### src/rtl/lc3b_types.sv
// Shared types for the LC-3b out-of-order core: opcodes, CDB bus and
// reservation-station entry layout.
package lc3b_types;

    localparam int DATA_W = 16;
    localparam int TAG_W  = 3;
    localparam int AGE_W  = 5;

    typedef enum logic [3:0] {
        op_br   = 4'd0,
        op_add  = 4'd1,
        op_ldb  = 4'd2,
        op_stb  = 4'd3,
        op_jsr  = 4'd4,
        op_and  = 4'd5,
        op_ldr  = 4'd6,
        op_str  = 4'd7,
        op_rti  = 4'd8,
        op_not  = 4'd9,
        op_ldi  = 4'd10,
        op_sti  = 4'd11,
        op_jmp  = 4'd12,
        op_shf  = 4'd13,
        op_lea  = 4'd14,
        op_trap = 4'd15
    } lc3b_opcode;

    typedef struct packed {
        logic              valid;
        logic [TAG_W-1:0]  tag;
        logic [DATA_W-1:0] data;
    } cdb_t;

    typedef struct packed {
        logic              busy;
        lc3b_opcode        op;
        logic [DATA_W-1:0] vj;
        logic [DATA_W-1:0] vk;
        logic [TAG_W-1:0]  qj;
        logic [TAG_W-1:0]  qk;
        logic              qj_p;
        logic              qk_p;
        logic [TAG_W-1:0]  dest;
        logic [AGE_W-1:0]  age;
    } rs_entry_t;

    // a is older than b when a-b is negative modulo 2^AGE_W
    function automatic logic age_older(
        input logic [AGE_W-1:0] a,
        input logic [AGE_W-1:0] b
    );
        logic [AGE_W-1:0] d;
        d = a - b;
        return d[AGE_W-1];
    endfunction

endpackage

### src/rtl/rs_oldest_select.sv
// Combinational picker: returns the index of the oldest ready entry.
module rs_oldest_select
    import lc3b_types::*;
#(
    parameter int DEPTH = 4,
    parameter int IW    = $clog2(DEPTH)
) (
    input  logic [DEPTH-1:0]            ready_i,
    input  logic [DEPTH-1:0][AGE_W-1:0] ages_i,
    output logic [IW-1:0]               idx_o,
    output logic                        valid_o
);

    logic             found;
    logic [AGE_W-1:0] best;
    logic [IW-1:0]    idx;

    always_comb begin
        found = 1'b0;
        best  = '0;
        idx   = '0;
        for (int i = 0; i < DEPTH; i++) begin
            if (ready_i[i] && (!found || age_older(ages_i[i], best))) begin
                found = 1'b1;
                best  = ages_i[i];
                idx   = i[IW-1:0];
            end
        end
    end

    assign idx_o   = idx;
    assign valid_o = found;

endmodule

### src/rtl/alu_rs_pool.sv
// ALU reservation-station pool: tag-snooping entries with oldest-ready
// dispatch and a hold lock while the ALU stalls.
module alu_rs_pool
    import lc3b_types::*;
#(
    parameter int DATA_WIDTH = 16,
    parameter int TAG_WIDTH  = 3,
    parameter int DEPTH      = 4,
    parameter int CW         = $clog2(DEPTH+1)
) (
    input  logic                  clk,
    input  logic                  reset,
    input  logic                  flush,
    input  logic                  issue_valid,
    output logic                  issue_ready,
    input  lc3b_opcode            issue_op,
    input  logic [TAG_WIDTH-1:0]  issue_dest,
    input  logic [DATA_WIDTH-1:0] issue_Vj,
    input  logic [DATA_WIDTH-1:0] issue_Vk,
    input  logic [TAG_WIDTH-1:0]  issue_Qj,
    input  logic [TAG_WIDTH-1:0]  issue_Qk,
    input  logic                  issue_Qj_valid,
    input  logic                  issue_Qk_valid,
    input  cdb_t                  cdb_in,
    output logic                  disp_valid,
    input  logic                  disp_ready,
    output lc3b_opcode            disp_op,
    output logic [DATA_WIDTH-1:0] disp_a,
    output logic [DATA_WIDTH-1:0] disp_b,
    output logic [TAG_WIDTH-1:0]  disp_dest,
    output logic [DEPTH-1:0]      busy_out,
    output logic [CW-1:0]         count_out
);

    localparam int IW = $clog2(DEPTH);

    rs_entry_t [DEPTH-1:0] ent_q, ent_d;
    logic [AGE_W-1:0]      age_q, age_d;
    logic                  lock_q, lock_d;
    logic [IW-1:0]         lock_idx_q, lock_idx_d;

    logic [DEPTH-1:0]            rdy;
    logic [DEPTH-1:0][AGE_W-1:0] ages;
    logic [IW-1:0]               sel_idx, pick_idx, free_idx;
    logic                        sel_v, free_v;
    logic                        issue_fire, disp_fire;
    logic [CW-1:0]               cnt;
    rs_entry_t                   pick, new_ent;

    always_comb begin
        cnt      = '0;
        free_v   = 1'b0;
        free_idx = '0;
        for (int i = 0; i < DEPTH; i++) begin
            busy_out[i] = ent_q[i].busy;
            ages[i]     = ent_q[i].age;
            rdy[i]      = ent_q[i].busy && !ent_q[i].qj_p && !ent_q[i].qk_p;
            cnt         = cnt + CW'(ent_q[i].busy);
            if (!ent_q[i].busy && !free_v) begin
                free_v   = 1'b1;
                free_idx = i[IW-1:0];
            end
        end
    end

    rs_oldest_select #(.DEPTH(DEPTH), .IW(IW)) u_sel (
        .ready_i (rdy),
        .ages_i  (ages),
        .idx_o   (sel_idx),
        .valid_o (sel_v)
    );

    // A stalled pick stays locked so disp_* cannot change under the ALU
    assign pick_idx    = lock_q ? lock_idx_q : sel_idx;
    assign pick        = ent_q[pick_idx];
    assign disp_valid  = lock_q || sel_v;
    assign disp_op     = pick.op;
    assign disp_a      = pick.vj;
    assign disp_b      = pick.vk;
    assign disp_dest   = pick.dest;
    assign count_out   = cnt;
    assign issue_ready = free_v;
    assign issue_fire  = issue_valid && issue_ready && !flush;
    assign disp_fire   = disp_valid && disp_ready;

    always_comb begin
        new_ent      = '0;
        new_ent.busy = 1'b1;
        new_ent.op   = issue_op;
        new_ent.vj   = issue_Vj;
        new_ent.vk   = issue_Vk;
        new_ent.qj   = issue_Qj;
        new_ent.qk   = issue_Qk;
        new_ent.qj_p = issue_Qj_valid;
        new_ent.qk_p = issue_Qk_valid;
        new_ent.dest = issue_dest;
        new_ent.age  = age_q;
        if (issue_Qj_valid && cdb_in.valid && cdb_in.tag == issue_Qj) begin
            new_ent.vj   = cdb_in.data;
            new_ent.qj_p = 1'b0;
        end
        if (issue_Qk_valid && cdb_in.valid && cdb_in.tag == issue_Qk) begin
            new_ent.vk   = cdb_in.data;
            new_ent.qk_p = 1'b0;
        end
    end

    always_comb begin
        ent_d      = ent_q;
        age_d      = age_q;
        lock_d     = 1'b0;
        lock_idx_d = lock_idx_q;
        for (int i = 0; i < DEPTH; i++) begin
            if (cdb_in.valid && ent_q[i].busy) begin
                if (ent_q[i].qj_p && ent_q[i].qj == cdb_in.tag) begin
                    ent_d[i].vj   = cdb_in.data;
                    ent_d[i].qj_p = 1'b0;
                end
                if (ent_q[i].qk_p && ent_q[i].qk == cdb_in.tag) begin
                    ent_d[i].vk   = cdb_in.data;
                    ent_d[i].qk_p = 1'b0;
                end
            end
        end
        if (disp_fire) begin
            ent_d[pick_idx].busy = 1'b0;
        end else if (disp_valid) begin
            lock_d     = 1'b1;
            lock_idx_d = pick_idx;
        end
        if (issue_fire) begin
            ent_d[free_idx] = new_ent;
            age_d           = age_q + AGE_W'(1);
        end
        if (flush) begin
            lock_d = 1'b0;
            for (int i = 0; i < DEPTH; i++) begin
                ent_d[i].busy = 1'b0;
            end
        end
    end

    always_ff @(posedge clk) begin
        if (reset) begin
            ent_q      <= '0;
            age_q      <= '0;
            lock_q     <= 1'b0;
            lock_idx_q <= '0;
        end else begin
            ent_q      <= ent_d;
            age_q      <= age_d;
            lock_q     <= lock_d;
            lock_idx_q <= lock_idx_d;
        end
    end

endmodule

### config.mk
export PLATFORM = asap7
export DESIGN_NAME = alu_rs_pool
export DESIGN_NICKNAME = d
export VERILOG_FILES = /design/src/rtl/lc3b_types.sv /design/src/rtl/rs_oldest_select.sv /design/src/rtl/alu_rs_pool.sv
export SDC_FILE = /design/constraint.sdc
export NUM_CORES = 1
export LEC_CHECK = 0
export BUFFER_PORTS_ARGS = -buffer_cell BUFx2_ASAP7_75t_R
export CORE_ASPECT_RATIO = 1.2
export CORE_MARGIN = 1
export CORE_UTILIZATION = 45
export CORNER = BC
export CTS_CLUSTER_SIZE = 20
export DETAILED_ROUTE_END_ITERATION = 16
export SLEW_MARGIN = 5
export SYNTH_ARGS = -nofsm -noshare
export SYNTH_HDL_FRONTEND = slang
export SYNTH_SLANG_ARGS = --single-unit
### constraint.sdc
# times in ps, capacitances in fF
create_clock -name clk -period 792 [get_ports clk]
set_input_delay 118.8 -clock clk [delete_from_list [all_inputs] [get_ports clk]]
set_output_delay 118.8 -clock clk [all_outputs]
set_load 10 [all_outputs]
# After elaboration in Yosys (flattened, before gate mapping)
# Index checks and enable logic that the tools add are counted.
# totals
reg_bits,220
input_bits,72
output_inout_bits,48
elab_cells,181
# op_classes
add_sub_neg,7
order_cmp,4
eq_ne,10
mux,57
n_bitwise,1
reduce_logical,59
# op_table
operator,n
212-bit bitwise mux,2
212-bit two-way mux,2
53-bit demux with 2-bit select,2
16-bit two-way mux,10
32-bit two-way mux,4
53-bit binary-select mux with 2-bit select,1
53-bit two-way mux,2
52-bit two-way mux,1
1-bit logical AND,35
3-bit equality test,10
1-bit two-way mux,21
2-bit two-way mux,9
1-bit logical NOT,17
5-bit two-way mux,3
5-bit subtractor,3
"2-bit by 3-bit < comparator with 1-bit output, second input constant",2
"5-bit by 1-bit adder with 5-bit output, second input constant",1
"2-bit by 1-bit >= comparator with 1-bit output, second input constant",2
1-bit logical OR,4
2-bit by 1-bit adder with 3-bit output,1
3-bit by 1-bit adder with 3-bit output,1
3-bit OR reduction,1
1-bit by 1-bit adder with 2-bit output,1
2-bit AND reduction,1
other kinds (2),2

# Logic depth before layout (Yosys ltp)
# Gate-level depths: netlist of run 1.
# depth
depth_word,25
depth_mapped,22
depth_no_buf,17

# Cells and area by module
# A second synthesis of run 1 with hierarchy kept.
# hier_totals
hier_cells,1702
area_unflattened_um2,211.395
# by_module_without_submodules
mod,instances,cells_each,area_per_inst_um2
alu_rs_pool,1,1563,197.384
rs_oldest_select,1,139,14.011

# Worst setup path after synthesis of run 1
# OpenSTA, ideal clock, no wires.
# synth_timing
kind,register -> output
from,"register ent_q, in the netlist busy_out[0]"
to,output port disp_op[0]
t_arrival_ps,540.3
required_time_ps,673.2
slack_ps,132.9
stages_incl_launch_ff,22
n_path_buf,4
cell_sequence,DFFHQNx1 -> BUFx6f -> NOR2x1 -> AND3x1 -> OR4x1 -> OA211x2 -> AOI22x1 -> AO221x1 -> AND4x1 -> BUFx3 -> OA31x2 -> OA31x2 -> AND4x1 -> NOR3x1 -> OR4x1 -> OA221x2 -> AND5x2 -> BUFx3 -> BUFx2 -> OA211x2 -> AO21x1 -> OAI21x1
# synth_between
elab_chain_len,18
# synth_lines
element,line,source
start: declaration,alu_rs_pool.sv:37,"rs_entry_t [DEPTH-1:0] ent_q, ent_d;"
start signal: assignment,alu_rs_pool.sv:150,ent_q <= ent_d;
1-bit logical AND (*) (2 in a row),alu_rs_pool.sv:57,rdy[i] = ent_q[i].busy && !ent_q[i].qj_p && !ent_q[i].qk_p;
5-bit two-way mux / 1-bit two-way mux (equally long branches),rs_oldest_select.sv:23,"if (ready_i[i] && (!found || age_older(ages_i[i], best))) begin"
5-bit subtractor / 1-bit logical NOT (equally long branches),"lc3b_types.sv:53, rs_oldest_select.sv:23",
1-bit logical OR,rs_oldest_select.sv:23,
1-bit logical AND,rs_oldest_select.sv:23,
5-bit two-way mux / 1-bit two-way mux (equally long branches),rs_oldest_select.sv:23,
5-bit subtractor / 1-bit logical NOT (equally long branches),"lc3b_types.sv:53, rs_oldest_select.sv:23",
1-bit logical OR,rs_oldest_select.sv:23,
1-bit logical AND,rs_oldest_select.sv:23,
5-bit two-way mux / 1-bit two-way mux (equally long branches),rs_oldest_select.sv:23,
5-bit subtractor / 1-bit logical NOT (equally long branches),"lc3b_types.sv:53, rs_oldest_select.sv:23",
1-bit logical OR,rs_oldest_select.sv:23,
1-bit logical AND,rs_oldest_select.sv:23,
2-bit two-way mux (*),rs_oldest_select.sv:23,
2-bit two-way mux (*),alu_rs_pool.sv:74,assign pick_idx = lock_q ? lock_idx_q : sel_idx;
53-bit binary-select mux with 2-bit select (*),alu_rs_pool.sv:75,assign pick = ent_q[pick_idx];
52-bit two-way mux (not written as such) (*),alu_rs_pool.sv:75,
end: declaration,alu_rs_pool.sv:27,"output lc3b_opcode disp_op,"
# Every way passes the cells marked *; elsewhere a longest branch is shown, timed or not. The select of a mux whose other input is x is not followed.

# Worst setup path in the final report of run 1
# layout_timing
from,"register ent_q, in the netlist busy_out[0]"
to,output port disp_op[2]
# Same word-level chain as after synthesis.

==> key figures, run 1 <==
Clock network
  – Clock transition at path regs: 12 ps
  – TritonCTS Buffers: 15
  – Max H-tree Level: 1
  – TritonCTS clock tree: done
  – Clock sinks: 220
  – CTS Buffer Depth: 3
  – CTS Root Cell: BUFx8
  – Clk Latency, worst-skew pair: 64 ps
  – CTS Hold Bufs: 0

Worst setup path
  – Crit end category: output port
  – Delay-heaviest family, CP: simple AND/OR/NAND/NOR gates
  – CP max stage cell: DFFHQNx2
  – CP max stage delay: 59 ps
  – Critical path cell sequence: NOR2x1 -> AND3x1 -> OR4x1 -> OA211x2 -> AOI22x1 -> AO221x1 -> AND4x1 -> OA31x2 -> OA31x2 -> AND4x1 -> NOR3x1 -> OR4x1 -> OA221x2 -> AND5x2 -> OAI21x1 -> BUFx6f -> AO211x2 -> OAI21x1 -> BUFx2
  – Required @ worst endpoint: 673 ps
  – Startpoint Class: flip-flop
  – Reg2Reg Depth: 18
  – Worst Path Arrival: 651 ps
  – CP max FO: 55
  – Worst setup path class: flip-flop to output port
  – CP Buf/Inv Count: 2
  – WP depth: 19

GRT
  – GRT Util Overall: 11.1%
  – First-pass GRT wire length: 7.55 mm
  – Vias in the first global route: 13358
  – Grt ovf: 0
  – Largest net degree at the start of global routing: 128

Synth
  – Post-Synthesis Cells: 1586
  – Syn Nets: 1659
  – Synth top cells by count: OA211x2, DFFHQNx1, NAND2x1
  – Biggest area consumer among synthesized cells: DFFHQNx1
  – Most numerous cell in the Yosys netlist: OA211x2
  – Synth unique cells: 38
  – Async S/R FF share, synth: 0%
  – Post-Syn Area: 200 um^2
  – Synthesized area per cell: 0.126 um^2
  – Sequential element share of the synthesized area: 32.1%
  – Post-synth top flop: DFFHQNx1
  – Yosys top cell area share: 32.1%
  – Top post-synthesis cells by area: DFFHQNx1, OA211x2, NAND2x1
  – Yosys reg bits: 220
  – Yosys Warn Count: 1

Layout
  – Share of cells above drive strength 1: 45.9%
  – Area delta synth->final: 4.14%
  – Final instance area: 208 um^2
  – # diodes: 0
  – Layout net count: 1645

Drt
  – Via Count: 15055
  – 1st-iter DRT viols: 424
  – Antenna viol nets, final: 0
  – Avg WL per Cell: 2.90 um
  – Detailed-route DRC error count: 0
  – Final Routed Wirelength: 5.07 mm
  – Initial DRT Pass Iterations: 4
  – Via-to-Cell Ratio: 8.62

Flow run
  – Max Cap Viol: 0

Floorplanning
  – Core area: 440 um^2
  – Rows: 85
  – Chip Height: 25.1 um
  – Die width: 21.2 um
  – Initial Utilization: 45.4%
  – IO Count: 120
  – Die area: 532 um^2

Power and ir drop
  – Clock power frac: 36.2%
  – PD cells: 4330 nW/um^2
  – Gate power share: 15.3%
  – Seq pwr share: 48.5%
  – Power, Total: 0.900 mW
  – Maximum vdd drop: 1.74 mV
  – Internal: 0.655 mW
  – Sw power: 0.245 mW
  – Leak: 142 nW
  – Net Sw Frac: 27.2%

Min path
  – Hold path depth: 2
  – Hold Crit Class: flip-flop to flip-flop

STA
  – Crit path time final: 770 ps
  – Unrepaired setup endpoints after global routing: false
  – Clk_skew: 6.06 ps
  – Final hold vios: 0
  – Fin. max-slew vios: 0
  – Total Neg Setup Slack: 0 ps
  – Final setup viols: 0
  – Slew HR: 21.4%
  – Period utilization: 97.2%
  – Worst-Margin Slew: 252 ps
  – FMAX: 1300 MHz

Placement
  – Dpl cell area: 203 um^2
  – DP Wirelength: 3.17 mm
  – Gpl congestion: 0.558
  – Port bufs: 119

Outcome
  – Outcome: finished clean
-- area by class of cell --
type	instances	area (um^2)
clock inverter	3	0.627
multi-input combinational	1032	116
timing repair buffer	136	10.2
tap	170	4.96
inverter	167	7.38
clock buffer	18	4.59
sequential	220	64.2
fill	2324	232
-- worst min-delay path, cell delays in order (launching register included) --
cell	delay (ps)
DFFHQNx1	45
NAND2x1	8
AND3x1	12
-- worst paths after layout --
check                           endpoint              startpoint  slack (ps)
setup / recovery              disp_op[2]  busy_out[0]$_SDFF_PP0_          22
hold / removal     age_q[2]$_SDFFE_PP0P_   age_q[2]$_SDFFE_PP0P_          53
setup reg to reg  busy_out[3]$_SDFF_PP0_  busy_out[0]$_SDFF_PP0_         229
hold reg to reg    age_q[2]$_SDFFE_PP0P_   age_q[2]$_SDFFE_PP0P_          53
-- power by group through the flow --
stage | logic [mW] | clock network, mW | registers (mW)
2_1_floorplan | 0.114 | 0 | 0.449
3_3_place_gp | 0.137 | 0 | 0.450
3_5_place_dp | 0.137 | 0 | 0.450
4_1_cts | 0.138 | 0.329 | 0.437
5_1_grt | 0.143 | 0.340 | 0.436
6_report | 0.138 | 0.325 | 0.437
-- logic make-up after synthesis --
family                     share of synthesized area, %
AOI/OAI and AO/OA                                  38.2
xor gates and xnor gates                           2.97
adders and majority gates                         0.102
buffers and inverters                              9.86
DFF                                                32.1
and+or+nand+nor                                    16.8
-- registers in the layout (all words and copies together), names as in the netlist --
| signal | flops |
|---|---|
| lock_idx_q | 2 |
| ages | 20 |
| age_q | 5 |
| busy_out | 4 |
| ent_q | 188 |
| lock_q | 1 |
-- per-layer routing --
layer / global-route usage [%] / wire (um) / vias to the layer above
M1: - / - / 5610
M2: 26.4 / 2040 / 8541
M3: 23.5 / 2530 / 811
M4: 1.81 / 391 / 93
M5: 1.91 / 112 / 0
M6: 0 / 0 / 0
M7: 0 / 0 / -
-- timing repair --
item,CTS,global route
resized for setup,1,1
setup buffers,0,2
endpoints found under the hold margin,0,0
endpoints found under the setup margin,21,34
pin swaps,0,1
-- layout by cell type, fill, tap and decap left out, drive strengths merged, types with 30 or more instances in the layout --
master and n:
INV 169, OA211 395, OAI21 44, AND2 57
XOR2 30, NAND2 210, DFFHQN 220, AO211 42
BUF 154, AO21 97
-- through the flow --
stage / hold WS (ps) / setup slack [ps] / instances / utilization, %
3_3_place_gp: 51.7 / 68.7 / 1723 / 46.0
2_1_floorplan: 49.6 / 133 / 1586 / -
3_5_place_dp: 52.2 / 63.3 / 1723 / 46.0
6_report: 52.8 / 22.0 / 1746 / 47.3
4_1_cts: 52.6 / 9.93 / 1744 / 47.2
5_1_grt: 54.4 / 8.97 / 1746 / 47.3
No activity file was read; power rests on OpenSTA's default activity.
==> run 2: changes to the inputs <==
--- a/config.mk
+++ b/config.mk
@@ -5,6 +5,7 @@
 export SDC_FILE = /design/constraint.sdc
 export NUM_CORES = 1
 export LEC_CHECK = 0
+export ABC_AREA = 1
 export BUFFER_PORTS_ARGS = -buffer_cell BUFx2_ASAP7_75t_R
 export CORE_ASPECT_RATIO = 1.2
 export CORE_MARGIN = 1
@@ -12,6 +13,7 @@
 export CORNER = BC
 export CTS_CLUSTER_SIZE = 20
 export DETAILED_ROUTE_END_ITERATION = 16
+export MAX_ROUTING_LAYER = M5
 export SLEW_MARGIN = 5
 export SYNTH_ARGS = -nofsm -noshare
 export SYNTH_HDL_FRONTEND = slang
==> run 2 against run 1 <==
Against the previous run:
- the run now ends with slew limit unresolved
- clock skew up 0.19 ps
- register-to-register slack better by 15 ps
- utilization up 0.96 points
- setup slack better by 3.0 ps
- via count down 2.1%
- final cell count up 2.4%
- non-clock buffer count up 4
- synthesized cell count up 0.13%
- power down 1.8%
- largest cell class unchanged
- largest power group unchanged
- sequential power down 0.9%
- maximum frequency up 0.39%
==> key figures, run 2 <==
STA
  – Total Neg Setup Slack: 0 ps
  – Final setup viols: 0
  – Fin. max-slew vios: 90
  – Slew HR: -28.6%
  – Worst-Margin Slew: 412 ps
  – Period utilization: 96.8%
  – FMAX: 1300 MHz
  – Crit path time final: 767 ps
  – Final worst-path setup slack: 25.0 ps
  – Final hold vios: 0
  – Clk_skew: 6.26 ps
  – Unrepaired setup endpoints after global routing: false

Clock network
  – Clk Latency, worst-skew pair: 65 ps
  – CTS Buffer Depth: 3
  – CTS Hold Bufs: 0
  – CTS Root Cell: BUFx8
  – Clock sinks: 220
  – TritonCTS Buffers: 15
  – Max H-tree Level: 1
  – Clock transition at path regs: 14 ps
  – TritonCTS clock tree: done

Synth
  – Most numerous cell in the Yosys netlist: NOR2x1
  – Post-synth top flop: DFFHQNx1
  – Biggest area consumer among synthesized cells: DFFHQNx1
  – Sequential element share of the synthesized area: 33.3%
  – Async S/R FF share, synth: 0%
  – Yosys Warn Count: 1
  – Synth unique cells: 30
  – Synth top cells by count: NOR2x1, DFFHQNx1, AO32x1
  – Yosys top cell area share: 33.3%
  – Post-Synthesis Cells: 1588
  – Synthesized area per cell: 0.121 um^2
  – Yosys reg bits: 220
  – Top post-synthesis cells by area: DFFHQNx1, NOR2x1, AO32x1
  – Syn Nets: 1661
  – Post-Syn Area: 192 um^2

Power and ir drop
  – Seq pwr share: 49.0%
  – Clock power frac: 37.1%
  – Net Sw Frac: 27.2%
  – Maximum vdd drop: 1.80 mV
  – Sw power: 0.241 mW
  – PD cells: 4340 nW/um^2
  – Gate power share: 13.9%
  – Leak: 135 nW
  – Internal: 0.643 mW

Layout
  – Layout Utilization: 48.2%
  – Commonest non-fill, non-tap cells in the layout: NOR2x1, DFFHQNx1, AO32x1
  – Largest register FFs: 188
  – Commonest non-fill, non-tap cell in the layout: NOR2x1
  – Register area: 64.2 um^2
  – Fillcell total: 2249
  – Largest register by flop count: ent_q
  – # diodes: 0
  – Multi-input gate area: 113 um^2
  – Area delta synth->final: 5.85%
  – Share of cells above drive strength 1: 28.5%
  – Layout net count: 1691

GRT
  – Grt ovf: 0
  – Vias in the first global route: 13287
  – GRT Util Overall: 14.8%
  – First-pass GRT wire length: 7.43 mm
  – Largest net degree at the start of global routing: 128

Drt
  – Top sig layer: M5
  – M3 WL post-DR: 2.49 mm
  – 1st-iter DRT viols: 344
  – M2 WL: 1.93 mm
  – WL M4: 422 um
  – Detailed-route DRC error count: 0
  – Via-to-Cell Ratio: 8.24
  – Via Count: 14742
  – Initial DRT Pass Iterations: 5
  – Avg WL per Cell: 2.77 um
  – Final Routed Wirelength: 4.96 mm
  – Antenna viol nets, final: 0

Floorplanning
  – Rows: 83
  – Core area: 422 um^2
  – Chip Height: 24.7 um
  – Die width: 20.9 um
  – Die area: 515 um^2
  – IO Count: 120
  – Initial Utilization: 45.6%

Outcome
  – Outcome: finished with violations
  – Failing checks: slew limit

Worst setup path
  – Worst R2R Start: busy_out[0]$_SDFF_PP0_
  – Worst Path Arrival: 648 ps
  – R2r endpoint: busy_out[3]$_SDFF_PP0_
  – Startpoint Class: flip-flop
  – CP max FO: 48
  – R2R setup slack: 243 ps
  – Reg2Reg Depth: 27
  – Required @ worst endpoint: 673 ps
  – Crit end category: output port
  – Worst setup path class: flip-flop to output port

Placement
  – Port bufs: 119
  – DP Wirelength: 3.23 mm
  – Pre-CTS setup slack: 76.8 ps
  – Gpl congestion: 0.617

Min path
  – Hold path depth: 1
  – Hold Crit Class: flip-flop to flip-flop
  – Worst hold endpoint: ages[4]$_SDFFE_PP0P_
  – HP Start: ages[4]$_SDFFE_PP0P_

Flow run
  – Max Cap Viol: 0
-- run 2: how the worst max path moves through the flow --
stage	startpoint	end	slack, ps	cells past startpoint
after floorplan	busy_out[0]$_SDFF_PP0_	disp_op[3]	154	28
after detailed placement	busy_out[0]$_SDFF_PP0_	disp_op[3]	77	29
after CTS	busy_out[0]$_SDFF_PP0_	disp_op[3]	5	29
after global routing	busy_out[0]$_SDFF_PP0_	disp_op[2]	0.8	29
final	busy_out[0]$_SDFF_PP0_	disp_op[3]	25	27
after global placement	busy_out[0]$_SDFF_PP0_	disp_op[3]	87	29
-- run 2: worst max-delay path, cell delays in order, from the launching register on --
cell and delay, ps:
DFFHQNx2 54, INVx4 12, NAND3x2 24, NOR2x1 18
XOR2x2 29, INVx1 11, NAND2x1 17, INVx1 10
OAI21x1 27, NOR2x1 21, OAI21x1 21, AOI21x1 16
OAI21x1 11, NAND2x1 9, AOI21x1 32, NOR2x2 23
NAND2x1 20, AOI21x1 12, INVx1 11, OAI21x1 10
AOI21x1 13, NOR2x1 13, OAI21x1 15, AOI21x1 14
BUFx6f 25, AO21x1 33, OAI21x1 9, BUFx2 27
-- run 2: logic make-up (layout without fill, tap and decap cells) --
group                    Yosys count  in the layout  share of synthesized area [%]
XOR/XNOR                          22             22                           1.83
AO/OA/AOI/OAI                    614            614                           34.3
AND/OR/NAND/NOR                  477            477                           22.4
buffers and inverters            254            288                           7.99
adder cells (fa/ha/maj)            1              1                          0.106
flip-flops                       220            220                           33.3
-- run 2: metal layers --
layer  vias to the layer above  track usage (%)
M7                           -                -
M1                        5560                -
M6                           0                -
M5                           0             2.11
M2                        8221             26.8
M3                         861             23.8
M4                         100             2.20
-- run 2: repair_timing --
item	CTS	global route
setup buffers	0	10
resized for setup	0	7
setup endpoints to repair	0	39
-- run 2: layout make-up --
cell class	count	area share [%]
Clock buffer	19	2.33
Clock inverter	2	0.258
Inverter	127	2.76
Multi-Input combinational cell	1114	55.4
Sequential cell	220	31.5
Tap cell	166	2.38
Timing Repair Buffer	140	5.34
-- run 2: metrics by stage --
| step | power, mW | area, um^2 | hold WS, ps | instances |
|---|---|---|---|---|
| 3_3_place_gp | 0.567 | 197 | 37.3 | 1757 |
| 3_5_place_dp | 0.568 | 197 | 37.6 | 1757 |
| 2_1_floorplan | 0.541 | 192 | 36.5 | 1588 |
| 6_report | 0.884 | 204 | 37.6 | 1788 |
| 4_1_cts | 0.886 | 203 | 37.8 | 1778 |
| 5_1_grt | 0.902 | 204 | 38.1 | 1788 |
-- run 2: power by group through the flow --
stage          sequential (mW)  combinational (mW)  clock (mW)
2_1_floorplan            0.446              0.0948           0
3_3_place_gp             0.447               0.121           0
3_5_place_dp             0.447               0.121           0
4_1_cts                  0.434               0.121       0.331
5_1_grt                  0.433               0.127       0.342
6_report                 0.433               0.122       0.328
==> run 3: changes to the inputs <==
--- a/config.mk
+++ b/config.mk
@@ -7,13 +7,16 @@
 export LEC_CHECK = 0
 export ABC_AREA = 1
 export BUFFER_PORTS_ARGS = -buffer_cell BUFx2_ASAP7_75t_R
+export CELL_PAD_IN_SITES_DETAIL_PLACEMENT = 2
+export CELL_PAD_IN_SITES_GLOBAL_PLACEMENT = 2
 export CORE_ASPECT_RATIO = 1.2
 export CORE_MARGIN = 1
-export CORE_UTILIZATION = 45
+export CORE_UTILIZATION = 40
 export CORNER = BC
 export CTS_CLUSTER_SIZE = 20
 export DETAILED_ROUTE_END_ITERATION = 16
 export MAX_ROUTING_LAYER = M5
+export PLACE_DENSITY_LB_ADDON = 0.1
 export SLEW_MARGIN = 5
 export SYNTH_ARGS = -nofsm -noshare
 export SYNTH_HDL_FRONTEND = slang
==> run 3 against run 2 <==
Against the previous run:
- the flow now finishes without violations
- flip-flop and latch count is the same
- global-route usage grew 0.18 points
- combinational power is essentially flat
- design area grew 1.0%
- clock power grew 3%
- critical path type unchanged
- clock skew shrank 0.61 ps
- critical endpoint is now disp_b[11]
- maximum frequency shrank 0.59%
- highest routed layer unchanged
- first-iteration DRC count shrank 18%
- critical path depth grew 1
==> key figures, run 3 (synthesis results as in run 2) <==
Drt
  – Via-to-Cell Ratio: 8.24
  – Via Count: 14926
  – Avg WL per Cell: 3.08 um
  – 1st-iter DRT viols: 283
  – Initial DRT Pass Iterations: 4
  – Antenna viol nets, final: 0
  – Final Routed Wirelength: 5.57 mm
  – Detailed-route DRC error count: 0

Worst setup path
  – Startpoint Class: flip-flop
  – CP max FO: 46
  – Worst setup path class: flip-flop to output port
  – R2r endpoint: busy_out[2]$_SDFF_PP0_
  – Crit path top cell by count: OAI21x1
  – Required @ worst endpoint: 673 ps
  – Worst Path Arrival: 653 ps
  – CP max stage cell: DFFHQNx2
  – Reg2Reg Depth: 32
  – Crit path to: disp_b[11]
  – Critical Path Source: busy_out[0]$_SDFF_PP0_
  – R2R setup slack: 251 ps
  – Worst R2R Start: busy_out[0]$_SDFF_PP0_
  – CP max stage delay: 52 ps
  – Crit end category: output port

Outcome
  – Outcome: finished clean

Clock network
  – CTS Buffer Depth: 3
  – TritonCTS clock tree: done
  – Clock transition at path regs: 13 ps
  – Clk Latency, worst-skew pair: 65 ps
  – CTS Hold Bufs: 0
  – Clock sinks: 220
  – TritonCTS Buffers: 15
  – Max H-tree Level: 1
  – CTS Root Cell: BUFx8

STA
  – Total Neg Setup Slack: 0 ps
  – Final hold vios: 0
  – Period utilization: 97.4%
  – Final setup viols: 0
  – Fin. max-slew vios: 0
  – Clk_skew: 5.65 ps
  – Worst-Margin Slew: 221 ps
  – Slew HR: 30.8%
  – FMAX: 1300 MHz
  – Crit path time final: 772 ps
  – Unrepaired setup endpoints after global routing: false

Floorplanning
  – Die width: 22.0 um
  – Die area: 573 um^2
  – Rows: 88
  – Core area: 475 um^2
  – IO Count: 120
  – Initial Utilization: 40.5%
  – Chip Height: 26.0 um

Layout
  – Commonest non-fill, non-tap cell in the layout: NOR2x1
  – Layout net count: 1702
  – # diodes: 0
  – Largest register by flop count: ent_q
  – Share of cells above drive strength 1: 29.2%
  – Fillcell total: 3084
  – Largest register FFs: 188
  – Area delta synth->final: 6.92%
  – Commonest non-fill, non-tap cells in the layout: NOR2x1, DFFHQNx1, AO32x1

GRT
  – M3 Usage GRT: 26.2%
  – Vias in the first global route: 14431
  – Largest net degree at the start of global routing: 178
  – GR Util M2: 25.4%
  – GR Layer Usage M4: 1.57%
  – Grt ovf: 0
  – GRT Util Overall: 14.9%
  – Top Usage Layer GRT: M3
  – First-pass GRT wire length: 8.26 mm

Placement
  – DP Wirelength: 3.59 mm
  – Port bufs: 119
  – Gpl congestion: 0.609

Min path
  – Hold path depth: 1
  – HP Start: ent_q[118]$_SDFFE_PP0P_
  – Hold Crit Class: flip-flop to flip-flop

Power and ir drop
  – PD cells: 4360 nW/um^2
  – Maximum vdd drop: 1.60 mV
  – Power, Total: 0.897 mW
  – Leak: 137 nW

Flow run
  – Max Cap Viol: 0
==> run 3: cell count changes in the layout (fill, tap and decap cells not counted), sizes merged <==
cell and delta:
BUF +12, NOR2 +1
==> run 3: per-layer routing <==
layer	vias to the layer above	routed length (um)
M1	5584	-
M2	8598	2210
M5	0	121
M3	636	2950
M6	0	0
M4	108	294
M7	-	0
==> run 3: worst min-delay path by stage <==
stage                                    endpoint  slack, ps
after floorplan           ent_q[118]$_SDFFE_PP0P_         36
after global placement    ent_q[174]$_SDFFE_PP0P_         37
after detailed placement   ent_q[12]$_SDFFE_PP0P_         38
after CTS                  ent_q[12]$_SDFFE_PP0P_         38
after global routing       ent_q[68]$_SDFFE_PP0P_         39
final                     ent_q[118]$_SDFFE_PP0P_         38
==> run 3: per-stage QoR <==
| step | setup WS, ps | instance area, um^2 | std cells | utilization [%] | hold WS, ps |
|---|---|---|---|---|---|
| finish | 20.4 | 206 | 1811 | 43.3 | 37.8 |
| global route | 0.144 | 206 | 1811 | 43.3 | 39.2 |
| CTS | 8.34 | 203 | 1790 | 42.8 | 38.0 |
| detailed placement | 59.7 | 198 | 1767 | 41.7 | 37.8 |
| global placement | 77.2 | 198 | 1767 | 41.7 | 37.4 |
| floorplan | 154 | 192 | 1588 | - | 36.5 |
==> run 3: what timing repair did <==
item / in CTS / in global routing
pin swaps: 0 / 6
setup endpoints to repair: 13 / 39
resized for setup: 3 / 4
setup buffers: 0 / 18
cloned: 0 / 1
==> run 3: where the power goes <==
group | switching, mW | leakage (nW) | internal, mW
registers | 0.00461 | 36.3 | 0.429
clock network | 0.162 | 5.13 | 0.176
logic | 0.0781 | 96.0 | 0.0470
==> run 3: worst max-delay path: cells and delay by family (launching register included) <==
family / cells / cell delay (ps)
xor+xnor: 1 / 29
simple gates: 8 / 139
flops: 1 / 52
compound gates: 12 / 204
buf+inv: 7 / 117
==> run 3: final cells by class <==
cell class              count  area [um^2]  share of cell area, %
multi-input cells        1115          113                   54.9
inverters                 127         5.63                   2.74
repair buffers            150         12.3                   5.96
clock inverters             2        0.467                  0.227
clock buffers              21         5.02                   2.44
well taps                 176         5.13                   2.49
flip-flops and latches    220         64.2                   31.2
